===== src/rtl/interrupt_pkg.sv =====
// ---------------------------------------------------------------------------
// interrupt_pkg
// Shared definitions for the interrupt controller and the SPR bank.
//   NCAUSE    : number of cause lines (width of mca / pend / sr_mask)
//   EXT_BASE  : first external (sticky) cause index
//   NMI_MASK  : causes that ignore the status-register mask
//   RPT_MASK  : causes whose handler repeats the faulting instruction
//   SISR      : ISR entry address
//   state_e   : controller state {RUN, JISR, ISR}
// ---------------------------------------------------------------------------
package interrupt_pkg;

  localparam int NCAUSE   = 23;
  localparam int EXT_BASE = 12;

  localparam logic [NCAUSE-1:0] NMI_MASK = 23'h000001;
  localparam logic [NCAUSE-1:0] RPT_MASK = 23'h000060;
  localparam logic [31:0]       SISR     = 32'h0000_0100;

  // External causes occupy the upper bits; everything below is internal.
  localparam logic [NCAUSE-1:0] EXT_BITS = {NCAUSE{1'b1}} << EXT_BASE;
  localparam logic [NCAUSE-1:0] INT_BITS = ~EXT_BITS;

  typedef enum logic [1:0] {
    RUN  = 2'd0,
    JISR = 2'd1,
    ISR  = 2'd2
  } state_e;

  // Raw cause lines that count this cycle: externals always, internals only
  // when an instruction actually retires.
  function automatic logic [NCAUSE-1:0] qualify_causes(
    input logic [NCAUSE-1:0] cause,
    input logic              commit
  );
    return (cause & EXT_BITS) | (commit ? (cause & INT_BITS) : '0);
  endfunction

endpackage


===== src/rtl/interrupt_ctrl_cause_latch.sv =====
// ---------------------------------------------------------------------------
// cause_latch
// Sticky pending register for external cause lines.
//   clk    in   clock, rising edge
//   rst_n  in   asynchronous active-low reset
//   set_i  in   WIDTH  bits to mark pending this cycle
//   clr_i  in   WIDTH  bits reported to software this cycle
//   pend_o out  WIDTH  current pending bits
// A bit that is set and cleared on the same edge stays set, so a source that
// is still asserting while it is being reported is not lost.
// ---------------------------------------------------------------------------
module cause_latch
  import interrupt_pkg::*;
#(
  parameter int WIDTH = NCAUSE
) (
  input  logic             clk,
  input  logic             rst_n,
  input  logic [WIDTH-1:0] set_i,
  input  logic [WIDTH-1:0] clr_i,
  output logic [WIDTH-1:0] pend_o
);

  logic [WIDTH-1:0] pend_q;
  logic [WIDTH-1:0] pend_d;

  assign pend_d = (pend_q & ~clr_i) | set_i;

  always_ff @(posedge clk or negedge rst_n) begin
    if (!rst_n) begin
      pend_q <= '0;
    end else begin
      pend_q <= pend_d;
    end
  end

  assign pend_o = pend_q;

endmodule


===== src/rtl/interrupt_ctrl.sv =====
// ---------------------------------------------------------------------------
// interrupt_ctrl
// Collects internal/external cause lines, masks them and raises jisr toward
// the SPR bank and PC logic; tracks ISR execution until rfe.
//   clk         in   clock, rising edge
//   rst_n       in   asynchronous active-low reset
//   commit_i    in   instruction retires; qualifies internal causes
//   cause_in_i  in   NCAUSE raw cause lines
//   sr_mask_i   in   NCAUSE interrupt enable mask (1 = enabled)
//   rfe_i       in   return-from-exception retires
//   jisr_o      out  one-cycle interrupt pulse
//   mca_o       out  NCAUSE masked cause vector reported with jisr
//   rpt_o       out  repeat-type interrupt, valid with jisr
//   isr_pc_o    out  32 ISR start address while jisr is high, else 0
//   in_isr_o    out  high while an ISR is executing
//   pend_o      out  NCAUSE sticky external pending bits
// Configuration macro: INT_NEST_EN (when defined, maskable causes may nest
// inside an ISR through sr_mask; otherwise only NMI causes are taken there).
// ---------------------------------------------------------------------------
module interrupt_ctrl
  import interrupt_pkg::*;
(
  input  logic              clk,
  input  logic              rst_n,
  input  logic              commit_i,
  input  logic [NCAUSE-1:0] cause_in_i,
  input  logic [NCAUSE-1:0] sr_mask_i,
  input  logic              rfe_i,
  output logic              jisr_o,
  output logic [NCAUSE-1:0] mca_o,
  output logic              rpt_o,
  output logic [31:0]       isr_pc_o,
  output logic              in_isr_o,
  output logic [NCAUSE-1:0] pend_o
);

  state_e            state_q;
  logic              jisr_q;
  logic [NCAUSE-1:0] mca_q;
  logic              rpt_q;
  logic [31:0]       isr_pc_q;
  logic              in_isr_q;

  logic [NCAUSE-1:0] pend;
  logic [NCAUSE-1:0] cand;
  logic [NCAUSE-1:0] enMask;
  logic [NCAUSE-1:0] elig;
  logic              take;

  assign cand = pend | qualify_causes(cause_in_i, commit_i);

  // Which causes may be taken depends on where we are. During the JISR
  // pulse nothing is taken, which also keeps pend from being cleared there.
  always_comb begin
    enMask = sr_mask_i | NMI_MASK;
    if (state_q == ISR) begin
`ifdef INT_NEST_EN
      enMask = sr_mask_i | NMI_MASK;
`else
      enMask = NMI_MASK;
`endif
    end else if (state_q == JISR) begin
      enMask = '0;
    end
  end

  assign elig = cand & enMask;
  assign take = |elig;

  // Reported bits are exactly the eligible ones on the entry edge.
  cause_latch #(
    .WIDTH (NCAUSE)
  ) u_cause_latch (
    .clk    (clk),
    .rst_n  (rst_n),
    .set_i  (cause_in_i & EXT_BITS),
    .clr_i  (elig),
    .pend_o (pend)
  );

  // Controller FSM with all outputs registered. Entry into JISR captures
  // mca/rpt and starts the one-cycle pulse; an eligible cause in ISR wins
  // over a simultaneous rfe.
  always_ff @(posedge clk or negedge rst_n) begin
    if (!rst_n) begin
      state_q  <= RUN;
      jisr_q   <= 1'b0;
      mca_q    <= '0;
      rpt_q    <= 1'b0;
      isr_pc_q <= '0;
      in_isr_q <= 1'b0;
    end else begin
      case (state_q)
        RUN: begin
          if (take) begin
            state_q  <= JISR;
            jisr_q   <= 1'b1;
            isr_pc_q <= SISR;
            mca_q    <= elig;
            rpt_q    <= |(elig & RPT_MASK);
          end
        end
        JISR: begin
          state_q  <= ISR;
          jisr_q   <= 1'b0;
          isr_pc_q <= '0;
          in_isr_q <= 1'b1;
        end
        ISR: begin
          if (take) begin
            state_q  <= JISR;
            jisr_q   <= 1'b1;
            isr_pc_q <= SISR;
            mca_q    <= elig;
            rpt_q    <= |(elig & RPT_MASK);
          end else if (rfe_i) begin
            state_q  <= RUN;
            in_isr_q <= 1'b0;
          end
        end
        default: begin
          state_q  <= RUN;
          jisr_q   <= 1'b0;
          isr_pc_q <= '0;
          in_isr_q <= 1'b0;
        end
      endcase
    end
  end

  assign jisr_o   = jisr_q;
  assign mca_o    = mca_q;
  assign rpt_o    = rpt_q;
  assign isr_pc_o = isr_pc_q;
  assign in_isr_o = in_isr_q;
  assign pend_o   = pend;

endmodule


===== config.mk =====
export PLATFORM = asap7
export DESIGN_NAME = interrupt_ctrl
export DESIGN_NICKNAME = d
export VERILOG_FILES = /design/src/rtl/interrupt_pkg.sv /design/src/rtl/interrupt_ctrl_cause_latch.sv /design/src/rtl/interrupt_ctrl.sv
export SDC_FILE = /design/constraint.sdc
export NUM_CORES = 1
export LEC_CHECK = 0
export BUFFER_PORTS_ARGS = -buffer_cell BUFx4_ASAP7_75t_R
export CAP_MARGIN = 5
export CORE_MARGIN = 1
export CORE_UTILIZATION = 50
export CORNER = BC
export CTS_BUF_LIST = BUFx8_ASAP7_75t_R
export DETAILED_ROUTE_END_ITERATION = 6
export GPL_TIMING_DRIVEN = 1
export PLACE_DENSITY = 0.82
export SYNTH_ARGS = -nofsm -noshare
export SYNTH_HDL_FRONTEND = slang
export SYNTH_HIERARCHICAL = 1
export SYNTH_MINIMUM_KEEP_SIZE = 0
export SYNTH_SLANG_ARGS = --single-unit

===== constraint.sdc =====
# times in ps, capacitances in fF
create_clock -name clk -period 445 [get_ports clk]
set_input_delay 89 -clock clk [delete_from_list [all_inputs] [get_ports clk]]
set_output_delay 89 -clock clk [all_outputs]
set_load 5 [all_outputs]

# --- Word-level counts from Yosys, hierarchy flattened ---
# Index checks and enable logic that the tools add are counted.
op_classes:
  n_addsub: 0
  n_mul: 0
  div_mod_pow: 0
  n_lt_le_gt_ge: 0
  n_eq_ne: 7
  shifts: 0
  mux: 14
  bitwise_logic: 7
  reduce_logical: 7
op_table:
  columns: ["op", "count"]
  rows:
  - ["32-bit two-way mux", 2]
  - ["23-bit bitwise AND", 2]
  - ["23-bit two-way mux", 2]
  - ["23-bit bitwise OR", 2]
  - ["23-bit inverter", 1]
  - ["23-bit by 12-bit bitwise OR with 23-bit output", 1]
  - ["23-bit OR reduction", 1]
  - ["12-bit two-way mux", 1]
  - ["2-bit two-way mux", 3]
  - ["2-bit inequality test, second input constant", 3]
  - ["2-bit one-hot mux with 3 select lines", 1]
  - ["1-bit two-way mux", 4]
  - ["2-bit AND reduction", 2]
  - ["2-bit OR reduction", 2]
  - ["3-bit inequality test, second input constant", 1]
  - ["1-bit one-hot mux with 3 select lines", 1]
  - ["3-bit AND reduction", 1]
  - ["2-bit by 1-bit equality test with 1-bit output, second input constant", 1]
  - ["2-bit equality test, second input constant", 1]
  - ["2-bit zero test", 1]
  - ["2-bit by 1-bit inequality test with 1-bit output, second input constant", 1]
  - ["1-bit inverter", 1]
word_totals:
  register_bits: 83
  latchBits: 0
  ram_bits: 0
  romBits: 0
  inputBits: 50
  out_inout_bits: 81
  word_cells: 42
  mem_count: 0

# --- Depth between registers and ports, before layout ---
# Gate-level depths: netlist (run 1).
depth:
  depth_word: 7
  depth_mapped: 9
  mapped_depth_nobuf: 7

# --- By module ---
# Netlist (run 1), hierarchy kept.
by_module_without_submodules:
  columns: ["module", "instances", "cells_each", "area_per_inst_um2", "seq_area_each_um2"]
  rows:
  - ["interrupt_ctrl", 1, 206, 25.952, 10.614]
  - ["cause_latch", 1, 93, 13.793, 8.719]

# --- Worst setup path before layout (run 1) ---
# OpenSTA, ideal clock, no wires.
synth_path:
  path_kind: "in2reg"
  from: "input commit_i"
  to: "register mca_q[10], in the netlist mca_o[10]"
  arrival_time_ps: 256.8
  required_time_ps: 430.3
  setup_slack_ps: 173.5
  cell_stages: 8
  n_path_buf: 2
  cell_sequence: "BUFx2 AO21x1 AND3x1 OR5x1 OR3x2 OAI21x1 BUFx6f AO21x2"
synth_via:
  elab_chain_len: 6
synth_lines:
  columns: ["item", "line", "rtl"]
  rows:
  - ["start, declared", "interrupt_ctrl.sv:25", "input logic commit_i,"]
  - ["12-bit two-way mux", "interrupt_pkg.sv:36", "return (cause & EXT_BITS) | (commit ? (cause & INT_BITS) : '0);"]
  - ["23-bit by 12-bit bitwise OR with 23-bit output", "interrupt_pkg.sv:36", null]
  - ["23-bit bitwise OR", "interrupt_ctrl.sv:50", "assign cand = pend | qualify_causes(cause_in_i, commit_i);"]
  - ["23-bit bitwise AND", "interrupt_ctrl.sv:67", "assign elig = cand & enMask;"]
  - ["via elig[11]", "interrupt_ctrl.sv:47", "logic [NCAUSE-1:0] elig;"]
  - ["23-bit OR reduction", "interrupt_ctrl.sv:68", "assign take = |elig;"]
  - ["2-bit AND reduction (no source line)", null, null]
  - ["end signal, assigned", "interrupt_ctrl.sv:99", "mca_q <= elig;"]
  - ["end signal, assigned", "interrupt_ctrl.sv:114", "mca_q <= elig;"]
  - ["end, declared", "interrupt_ctrl.sv:39", "logic [NCAUSE-1:0] mca_q;"]
# The timed path passes the listed nets, and every way through them passes these cells.
# A chain may end at the register's enable or synchronous reset.

# --- Final worst setup path (run 1) ---
layout_path:
  from: "register state_q[1]"
  to: "register mca_q[18], in the netlist mca_o[18]"
layout_via:
  elab_chain_len: 6
  elab_cells_between_ends: 9
  classes_between: "eq/ne: 2; mux: 2; bitwise: 1; reduce/logical: 4"
layout_lines:
  columns: ["item", "line", "rtl"]
  rows:
  - ["start, declared", "interrupt_ctrl.sv:37", "state_e state_q;"]
  - ["start signal, assigned", "interrupt_ctrl.sv:86", "state_q <= RUN;"]
  - ["start signal, assigned", "interrupt_ctrl.sv:96", "state_q <= JISR;"]
  - ["start signal, assigned", "interrupt_ctrl.sv:104", "state_q <= ISR;"]
  - ["2-bit by 1-bit equality test with 1-bit output", "interrupt_ctrl.sv:62", "end else if (state_q == JISR) begin"]
  - ["23-bit two-way mux", "interrupt_ctrl.sv:62", null]
  - ["23-bit two-way mux", "interrupt_ctrl.sv:56", "if (state_q == ISR) begin"]
  - ["23-bit bitwise AND", "interrupt_ctrl.sv:67", null]
  - ["23-bit OR reduction", "interrupt_ctrl.sv:68", null]
  - ["2-bit AND reduction (no source line)", null, null]
# Several ways; a longest one is shown, not always the timed one.

==> results.ini, run 1 <==
[flow_run]
cap_violations=0

[timing]
worstMarginPinSlew_ps=121
worst_slew_margin_rel=0.623
finClkSkew_ps=2.61
setup_viol=0
fin_crit_sh=0.768
drv_slew=0
rsz0062_at_grt=no
finalCriticalPeriod_ps=342
setup_tns_ps=0
final_hold_viol_count=0
fmax_ghz=2.93

[finish]
syn2layout_area_growth_pct=32.7
final_cell_area_um2=52.8
drive_gt1_frac=0.463
num_antenna_cells=0
final_nets=497
fillers=448

[routing]
routed_wl_um=823
ant_nets=0
viasPerCell=5.59
firstDrtPassIters=4
routedWlPerCell_um=1.61
dr.first_iter.drc_count=42
route.detailed.drc=0
num_vias=2859

[clock_network]
cts_tree=built
insertion_delay_ps=37
holdBufCountCts=0
clk_pin_slew_worst_paths_ps=14
cts_root_buf=BUFx8
clk_path_buf_depth=2
cts_buffers=5
ctsResizeCount=0
h-tree-depth=2
postCtsSetupRepairBufs=0
cts.sinks=51

[grt]
grt_pass1_wl_um=1320
track_usage=0.0851
overflow=0
grt_max_degree=52
grt_pass1_vias=2808

[logic_synthesis]
ys_async_sr_fraction=1.00
ys_warn_count=33
synth-seq-area-share=0.486
yosysTopAreaCell=DFFASRHQNx1
netlist_area_um2=39.7
synth_adder_area_share=0
synth-seq-cells=51
synth_simple_gate_area_frac=0.0932
synth_comb_area_leader=compound AO/OA/AOI/OAI gates
synthCells=299
netlist.area_leader.share=0.486
synth_xor_area_frac=0.00440
yosys_most_used_dff=DFFASRHQNx1
netlist_top_cells_area=DFFASRHQNx1 (49%), AO21x2 (9.8%), BUFx2 (7.2%)
ys_types=29
synth-compound-area-share=0.212
avgSynthCellArea_um2=0.133

[pwr]
leakage_nw=29.1
power.density_nw_per_um2=19200
ir_drop_mv=4.41

[floorplanning]
num_rows=32
ios=131
initial_utilization=0.519
die_width_um=10.9
fp.coreArea_um2=76.5
die_h_um=10.9
dieArea_um2=119

[placed_design]
place_congestion=0.519
hpwl_um=641
dpl_cell_area_um2=51.6
io_buffer_count=98

[worst_setup_path]
arrival_ps=364
cp-end-kind=flip-flop
crit_path_max_incr_delay_ps=61
start_kind=flip-flop
crit_type=flip-flop to flip-flop
cp_max_fo=24
critPathRequiredTime_ps=468
crit_chain=XNOR2x1 -> OA211x2 -> OR4x1 -> OR3x1 -> OAI21x1 -> AO32x1
slowest_stage=DFFASRHQNx1

[run_status]
status=finished clean

[min_path]
hold_class=flip-flop to flip-flop

==> cells in the mapped netlist (3+ instances only) <==
cell,number
BUFx6f,5
OA211x2,10
AO21x2,38
BUFx3,4
OA21x2,6
BUFx2,39
AO21x1,11
AOI21x1,3
OR4x1,3
AO22x2,3
AO22x1,3
AND3x1,11
INVx3,23
DFFASRHQNx1,51
AND2x2,17
OR3x1,3
INVx1,52
==> placed cells by master (no fill, tap or decap), drive strengths merged, types with 10 or more instances in the layout <==
cell type    n
AND2        17
AND3        11
AO21        49
BUF        105
DFFASRHQN   51
INV         76
OA211       10
TIEHI       51
TIELO       43
==> power breakdown <==
| group | internal [mW] | total (mW) | switching [mW] |
|---|---|---|---|
| clock network | 0.0619 | 0.115 | 0.0535 |
| logic | 0.276 | 0.598 | 0.322 |
| registers | 0.259 | 0.298 | 0.0385 |
==> cell families (layout without fill, tap and decap cells) <==
| kind of cell | after synthesis | count (layout) |
|---|---|---|
| flops | 51 | 51 |
| buf+inv | 124 | 181 |
| other cells | 3 | 94 |
| compound gates | 79 | 79 |
| simple gates | 41 | 41 |
| xor+xnor | 1 | 1 |
==> critical path, delay by kind of cell, from the launching register on <==
kind | cells | cell delay [ps]
compound gates | 3 | 146
flops | 1 | 61
simple gates | 2 | 59
xor+xnor | 1 | 56
==> per-stage QoR <==
stage	std cells	setup slack [ps]	power, mW	utilization	hold slack, ps
floorplan	390	174	0.779	-	38.0
global placement	504	107	0.896	0.675	39.3
detailed placement	504	106	0.902	0.675	39.6
CTS	511	103	1.02	0.689	39.8
global route	511	93.0	1.04	0.689	41.7
finish	511	103	1.01	0.689	39.6
==> path summary, 6_finish.rpt <==
kind,from,endpoint,slack (ps),cells after the start
hold reg to reg,mca_o[0],mca_o[0],40,1
max in group asynchronous,rst_n,u_cause_latch/pend_o[14],350,1
min in group asynchronous,rst_n,mca_o[5],63,1
setup / recovery,state_q[1],mca_o[18],103,6
hold / removal,mca_o[0],mca_o[0],40,1
setup reg to reg,state_q[1],mca_o[18],103,6
==> state kept, by name, indices dropped and copies added, names as in the netlist <==
signal / count
mca_o: 23
u_cause_latch/pend_o: 23
state_q: 2
in_isr_o: 1
isr_pc_o: 1
rpt_o: 1
==> layout make-up <==
class                           count  area (um2)  area share
Clock buffer                        6        1.05      0.0199
Tap cell                           64        1.87      0.0354
Timing Repair Buffer               99        10.1       0.191
Tie cell                           94        4.11      0.0779
Clock inverter                      1      0.0583     0.00111
Multi-Input combinational cell    121        12.3       0.233
Inverter                           75        3.95      0.0749
Sequential cell                    51        19.3       0.367
==> routing by layer <==
metal | up-vias | part of all wire | track usage | routed length (um)
M1 | 1093 | - | - | -
M2 | 1506 | 0.38 | 0.189 | 310
M3 | 201 | 0.46 | 0.159 | 380
M4 | 59 | 0.11 | 0.0438 | 93
M5 | 0 | 0.046 | 0.0288 | 38
M6 | 0 | 0 | 0 | 0
M7 | - | 0 | 0 | 0
Power figures use the tool's default switching activity.
==> run 2: changes to the inputs <==
Settings changed: CORE_UTILIZATION 50 to 46, PLACE_DENSITY 0.82 to 0.8.
Clock period 445 ps to 300 ps, I/O delays scaled along.
==> run 2 against run 1 <==
- wire length rose by 1.3%
- critical path depth rose by 1
- final cell count rose by 1.4%
- sequential power rose by 47%
- maximum frequency rose by 24%
- clock skew fell by 0.094 ps
- count of clock-buffer cells in the layout did not move
- worst setup slack got worse by 79 ps
- largest cell class unchanged
- highest routed layer unchanged
==> results.ini, run 2 (synthesized netlist as in run 1, its figures left out) <==
[worst_setup_path]
slowest_stage=XNOR2x2
cp-end-kind=flip-flop
r2r_cells=7  ; +1
arrival_ps=299  ; -65 ps
cp_max_fo=23  ; -4.2%
crit_path_max_incr_delay_ps=48  ; -12 ps
cp_num_buf_inv=1  ; +1
crit_type=flip-flop to flip-flop
worst_r2r_endpoint=mca_o[18]
start_kind=flip-flop
crit_chain=XNOR2x2 -> OA211x2 -> OR4x1 -> OR3x1 -> OAI21x1 -> BUFx3 -> AO32x1
r2r-start=state_q[0]
critPathRequiredTime_ps=323  ; -145 ps
cp_top_family=compound AO/OA/AOI/OAI gates
reg2reg_slack_ps=24  ; -79 ps

[clock_network]
postCtsSetupRepairBufs=0  ; unchanged
cts_tree=built
h-tree-depth=2  ; unchanged
cts_buffers=5  ; unchanged
clk_path_buf_depth=2  ; unchanged
cts.sinks=51  ; unchanged
holdBufCountCts=0  ; unchanged
cts_root_buf=BUFx8
insertion_delay_ps=37  ; about the same
clk_pin_slew_worst_paths_ps=14  ; about the same

[finish]
seqCellArea_um2=19.3  ; unchanged
multi_input_area_um2=12.3  ; -0.12%
syn2layout_area_growth_pct=33.6
final_nets=500  ; +0.60%
drive_gt1_frac=0.469  ; +0.00580
final_cell_mix=BUFx4 (98), INVx1 (52), DFFASRHQNx1 (51), TIEHIx1 (51), TIELOx1 (43)
final_cell_area_um2=53.1  ; +0.69%
fillers=481  ; +7.4%
final_common_cell=BUFx4
num_antenna_cells=0  ; unchanged

[timing]
hold_ws_ps=35.5  ; -4.13 ps
worst_slack_ps=23.9  ; -79.4 ps
drv_slew=0  ; unchanged
fin_crit_sh=0.920  ; +0.152
final_hold_viol_count=0  ; unchanged
worstMarginPinSlew_ps=103  ; -17.6 ps
fmax_ghz=3.62  ; +24%
finalCriticalPeriod_ps=276  ; -65.6 ps
setup_tns_ps=0  ; unchanged
setup_viol=0  ; unchanged
rsz0062_at_grt=no
finClkSkew_ps=2.51  ; -0.0936 ps
worst_slew_margin_rel=0.678  ; +0.0551

[min_path]
hold_class=input pin to asynchronous set/reset pin

[routing]
m3_length_um=391  ; +2.9%
viasPerCell=5.53  ; -1.2%
num_vias=2863  ; +0.14%
firstDrtPassIters=4  ; unchanged
dr_wl_m4_um=116  ; +25%
ant_nets=0  ; unchanged
routed_wl_um=834  ; +1.3%
routedLengthm2_um=278  ; -10%
dr.first_iter.drc_count=55  ; +31%
routedWlPerCell_um=1.61  ; about the same
route.detailed.drc=0  ; unchanged

[placed_design]
io_buffer_count=98  ; unchanged
dpl_cell_area_um2=52.0  ; +0.73%
hpwl_um=652  ; +1.7%
pre_cts_ws_ps=12.7  ; -93.2 ps
place_congestion=0.528  ; +1.8%

[pwr]
power.density_nw_per_um2=28400  ; +48%
ir_drop_mv=6.82  ; +55%
leakage_nw=29.4  ; +1.0%

[grt]
grt_pass1_vias=2920  ; +4.0%
overflow=0  ; unchanged
grt_pass1_wl_um=1320  ; unchanged
track_usage=0.0809  ; -0.00423
grt_max_degree=52  ; unchanged

[floorplanning]
initial_utilization=0.469  ; -0.0506
die_width_um=11.3  ; +3.5%
dieArea_um2=128  ; +7.1%
die_h_um=11.3  ; +3.5%
fp.coreArea_um2=84.8  ; +11%
num_rows=34  ; +6.3%
ios=131  ; unchanged

[flow_run]
cap_violations=0  ; unchanged

[run_status]
status=finished clean

run 2: cell types whose count changed in the layout (fill, tap and decap cells not counted):
cell	previous run	this run
XNOR2x1	1	0
BUFx3	1	4
XNOR2x2	0	1
run 2: metal layers:
metal	global-route usage	part of all wire
M7	0	0
M6	0	0
M5	0.0275	0.056
M4	0.0465	0.14
M3	0.161	0.47
M2	0.163	0.33
run 2: stage by stage:
stage,cells,power [mW],util
after floorplan,390,1.16,-
after global placement,511,1.34,0.614
after detailed placement,511,1.35,0.614
after CTS,518,1.52,0.627
after global routing,518,1.56,0.627
final,518,1.51,0.627
run 2: cell type report:
cell class | instances | share of cell area
Clock inverter | 1 | 0.00110
Tie cell | 94 | 0.0774
Timing Repair Buffer | 102 | 0.195
Tap cell | 68 | 0.0373
Inverter | 75 | 0.0744
Clock buffer | 6 | 0.0198
Multi-Input combinational cell | 121 | 0.231
Sequential cell | 51 | 0.364
run 2: worst max-delay path by stage:
stage	end	slack [ps]	start	cells past startpoint
floorplan	mca_o[10]	35	state_q[1]	9
global placement	mca_o[18]	13	state_q[1]	7
detailed placement	mca_o[18]	13	state_q[1]	7
CTS	mca_o[18]	10	state_q[1]	7
global route	mca_o[18]	17	state_q[0]	7
finish	mca_o[18]	24	state_q[0]	7
run 2: timing repair:
action,CTS,global route
gates resized for setup,0,1
endpoints found under the hold margin,0,0
setup endpoints to repair,0,1
run 2: report_power, final:
| group | switching [mW] | internal (mW) |
|---|---|---|
| registers | 0.0524 | 0.385 |
| clock network | 0.0799 | 0.0918 |
| logic | 0.484 | 0.416 |
| total | 0.616 | 0.893 |
run 2: worst register-to-register path, stage by stage, from the launching register on:
cell	delay, ps
DFFASRHQNx1	45
XNOR2x2	49
OA211x2	47
OR4x1	32
OR3x1	28
OAI21x1	13
BUFx3	24
AO32x1	27
==> run 3: changes to the inputs <==
Settings changed: REMOVE_ABC_BUFFERS set to 1.
==> run 3 against run 2 <==
- core utilization increased by 0.17 points
- non-clock buffer count increased by 2
- largest cell class unchanged
- register-to-register slack is essentially flat
- combinational power increased by 0.7%
- critical endpoint unchanged
- highest routed layer unchanged
- first-iteration DRC count fell by 16%
- largest power group unchanged
- worst hold slack got worse by 2.7 ps
- count of clock-buffer cells in the layout fell by 1
- power about the same
- critical path depth increased by 1
- clock power down 4%
- via count increased by 1.3%
==> results.ini, run 3 (synthesized netlist as in run 1, its figures left out) <==
[clock_network]
clk_path_buf_depth=2  ; unchanged
cts_tree=built
postCtsSetupRepairBufs=0  ; unchanged
holdBufCountCts=0  ; unchanged
ctsResizeCount=0  ; unchanged
cts_root_buf=BUFx8
cts_buffers=5  ; unchanged
cts.sinks=51  ; unchanged
clk_pin_slew_worst_paths_ps=15  ; about the same
insertion_delay_ps=38  ; about the same
h-tree-depth=2  ; unchanged

[finish]
drive_gt1_frac=0.468  ; -0.000898
syn2layout_area_growth_pct=34.0
final_nets=502  ; +0.40%
final_cell_mix=BUFx4 (98), INVx1 (53), DFFASRHQNx1 (51), TIEHIx1 (51), TIELOx1 (43)
final_common_cell=BUFx4
num_antenna_cells=0  ; unchanged

[worst_setup_path]
crit_chain=XNOR2x1 -> BUFx3 -> OA211x2 -> OR5x1 -> OR3x2 -> OAI21x1 -> BUFx3 -> AO32x1
crit_path_max_incr_delay_ps=48  ; about the same
cp_max_fo=15  ; -35%
crit_type=flip-flop to flip-flop
slowest_stage=DFFASRHQNx1
cpMostUsedCell=BUFx3
r2r_cells=8  ; +1
cp-end-kind=flip-flop
critPathRequiredTime_ps=324  ; about the same
arrival_ps=300  ; about the same
start_kind=flip-flop

[timing]
drv_slew=0  ; unchanged
worst_slack_ps=24.0  ; +0.110 ps
worst_slew_margin_rel=0.664  ; -0.0142
finalCriticalPeriod_ps=276  ; -0.110 ps
final_hold_viol_count=0  ; unchanged
finClkSkew_ps=2.87  ; +0.361 ps
rsz0062_at_grt=no
setup_viol=0  ; unchanged
fin_crit_sh=0.920  ; about the same
setup_tns_ps=0  ; unchanged
worstMarginPinSlew_ps=108  ; +4.54 ps
fmax_ghz=3.62  ; about the same
hold_ws_ps=32.8  ; -2.70 ps

[floorplanning]
die_width_um=11.3  ; unchanged
dieArea_um2=128  ; unchanged
ios=131  ; unchanged
initial_utilization=0.469  ; unchanged
die_h_um=11.3  ; unchanged
num_rows=34  ; unchanged
fp.coreArea_um2=84.8  ; unchanged

[run_status]
status=finished clean

[placed_design]
pre_cts_ws_ps=25.1  ; +12.4 ps
hpwl_um=636  ; -2.5%
io_buffer_count=98  ; unchanged
place_congestion=0.534  ; +1.2%

[grt]
overflow=0  ; unchanged
grt_pass1_wl_um=1300  ; -1.5%
track_usage=0.0797  ; -0.00117
grt_max_degree=52  ; unchanged
grt_pass1_vias=2872  ; -1.6%

[pwr]
leakage_nw=29.5  ; +0.15%
power.density_nw_per_um2=28400  ; -0.22%
ir_drop_mv=5.80  ; -15%

[flow_run]
cap_violations=0  ; unchanged

[routing]
dr.first_iter.drc_count=46  ; -16%
firstDrtPassIters=2  ; -2
route.detailed.drc=0  ; unchanged
viasPerCell=5.56  ; +0.67%
routed_wl_um=815  ; -2.3%
num_vias=2899  ; +1.3%
routedWlPerCell_um=1.56  ; -2.8%
ant_nets=0  ; unchanged

[min_path]
hold_class=input pin to asynchronous set/reset pin

[run 3: cell count changes in the layout (fill, tap and decap cells not counted), sizes merged]
| cell | delta |
|---|---|
| BUF | +1 |
| INV | +2 |
[run 3: layout make-up]
cell class                 count  area (um2)
clock buffer                   5       0.875
sequential                    51        19.3
fill                         505        31.5
multi-input combinational    121        12.3
clock inverter                 3       0.190
tie                           94        4.11
tap                           68        1.98
timing repair buffer         104        10.5
inverter                      75        3.95
[run 3: layer usage]
metal,share of wire,track usage,vias up,routed length [um]
M4,0.12,0.0417,82,97
M7,0,0,-,0
M5,0.090,0.0389,0,73
M1,-,-,1103,-
M2,0.35,0.164,1505,282
M3,0.44,0.151,209,362
M6,0,0,0,0
[run 3: worst max-delay path, delay by kind of cell (launching register included)]
kind / cells / cell delay (ps)
AO/OA/AOI/OAI: 3 / 69
XOR/XNOR: 1 / 31
buffers and inverters: 2 / 49
flip-flops: 1 / 48
AND/OR/NAND/NOR: 2 / 61
[run 3: final timing paths]
check / startpoint / end / slack, ps
max in group asynchronous: rst_n / in_isr_o / 235
setup reg to reg: state_q[1] / mca_o[18] / 24
min in group clk: cause_in_i[17] / u_cause_latch/pend_o[17] / 39
setup / recovery: state_q[1] / mca_o[18] / 24
hold reg to reg: mca_o[0] / mca_o[0] / 41
hold / removal: rst_n / u_cause_latch/pend_o[1] / 33
[run 3: through the flow]
step                utilization  area, um2  instances  power, mW
CTS                       0.628       53.3        521       1.52
floorplan                     -       39.7        341       1.08
finish                    0.628       53.3        521       1.51
detailed placement        0.616       52.2        513       1.36
global placement          0.616       52.2        513       1.35
global route              0.628       53.3        521       1.56
[run 3: power breakdown]
part / switching [mW] / internal (mW)
clock network: 0.0856 / 0.0798
logic: 0.482 / 0.424
registers: 0.0541 / 0.385
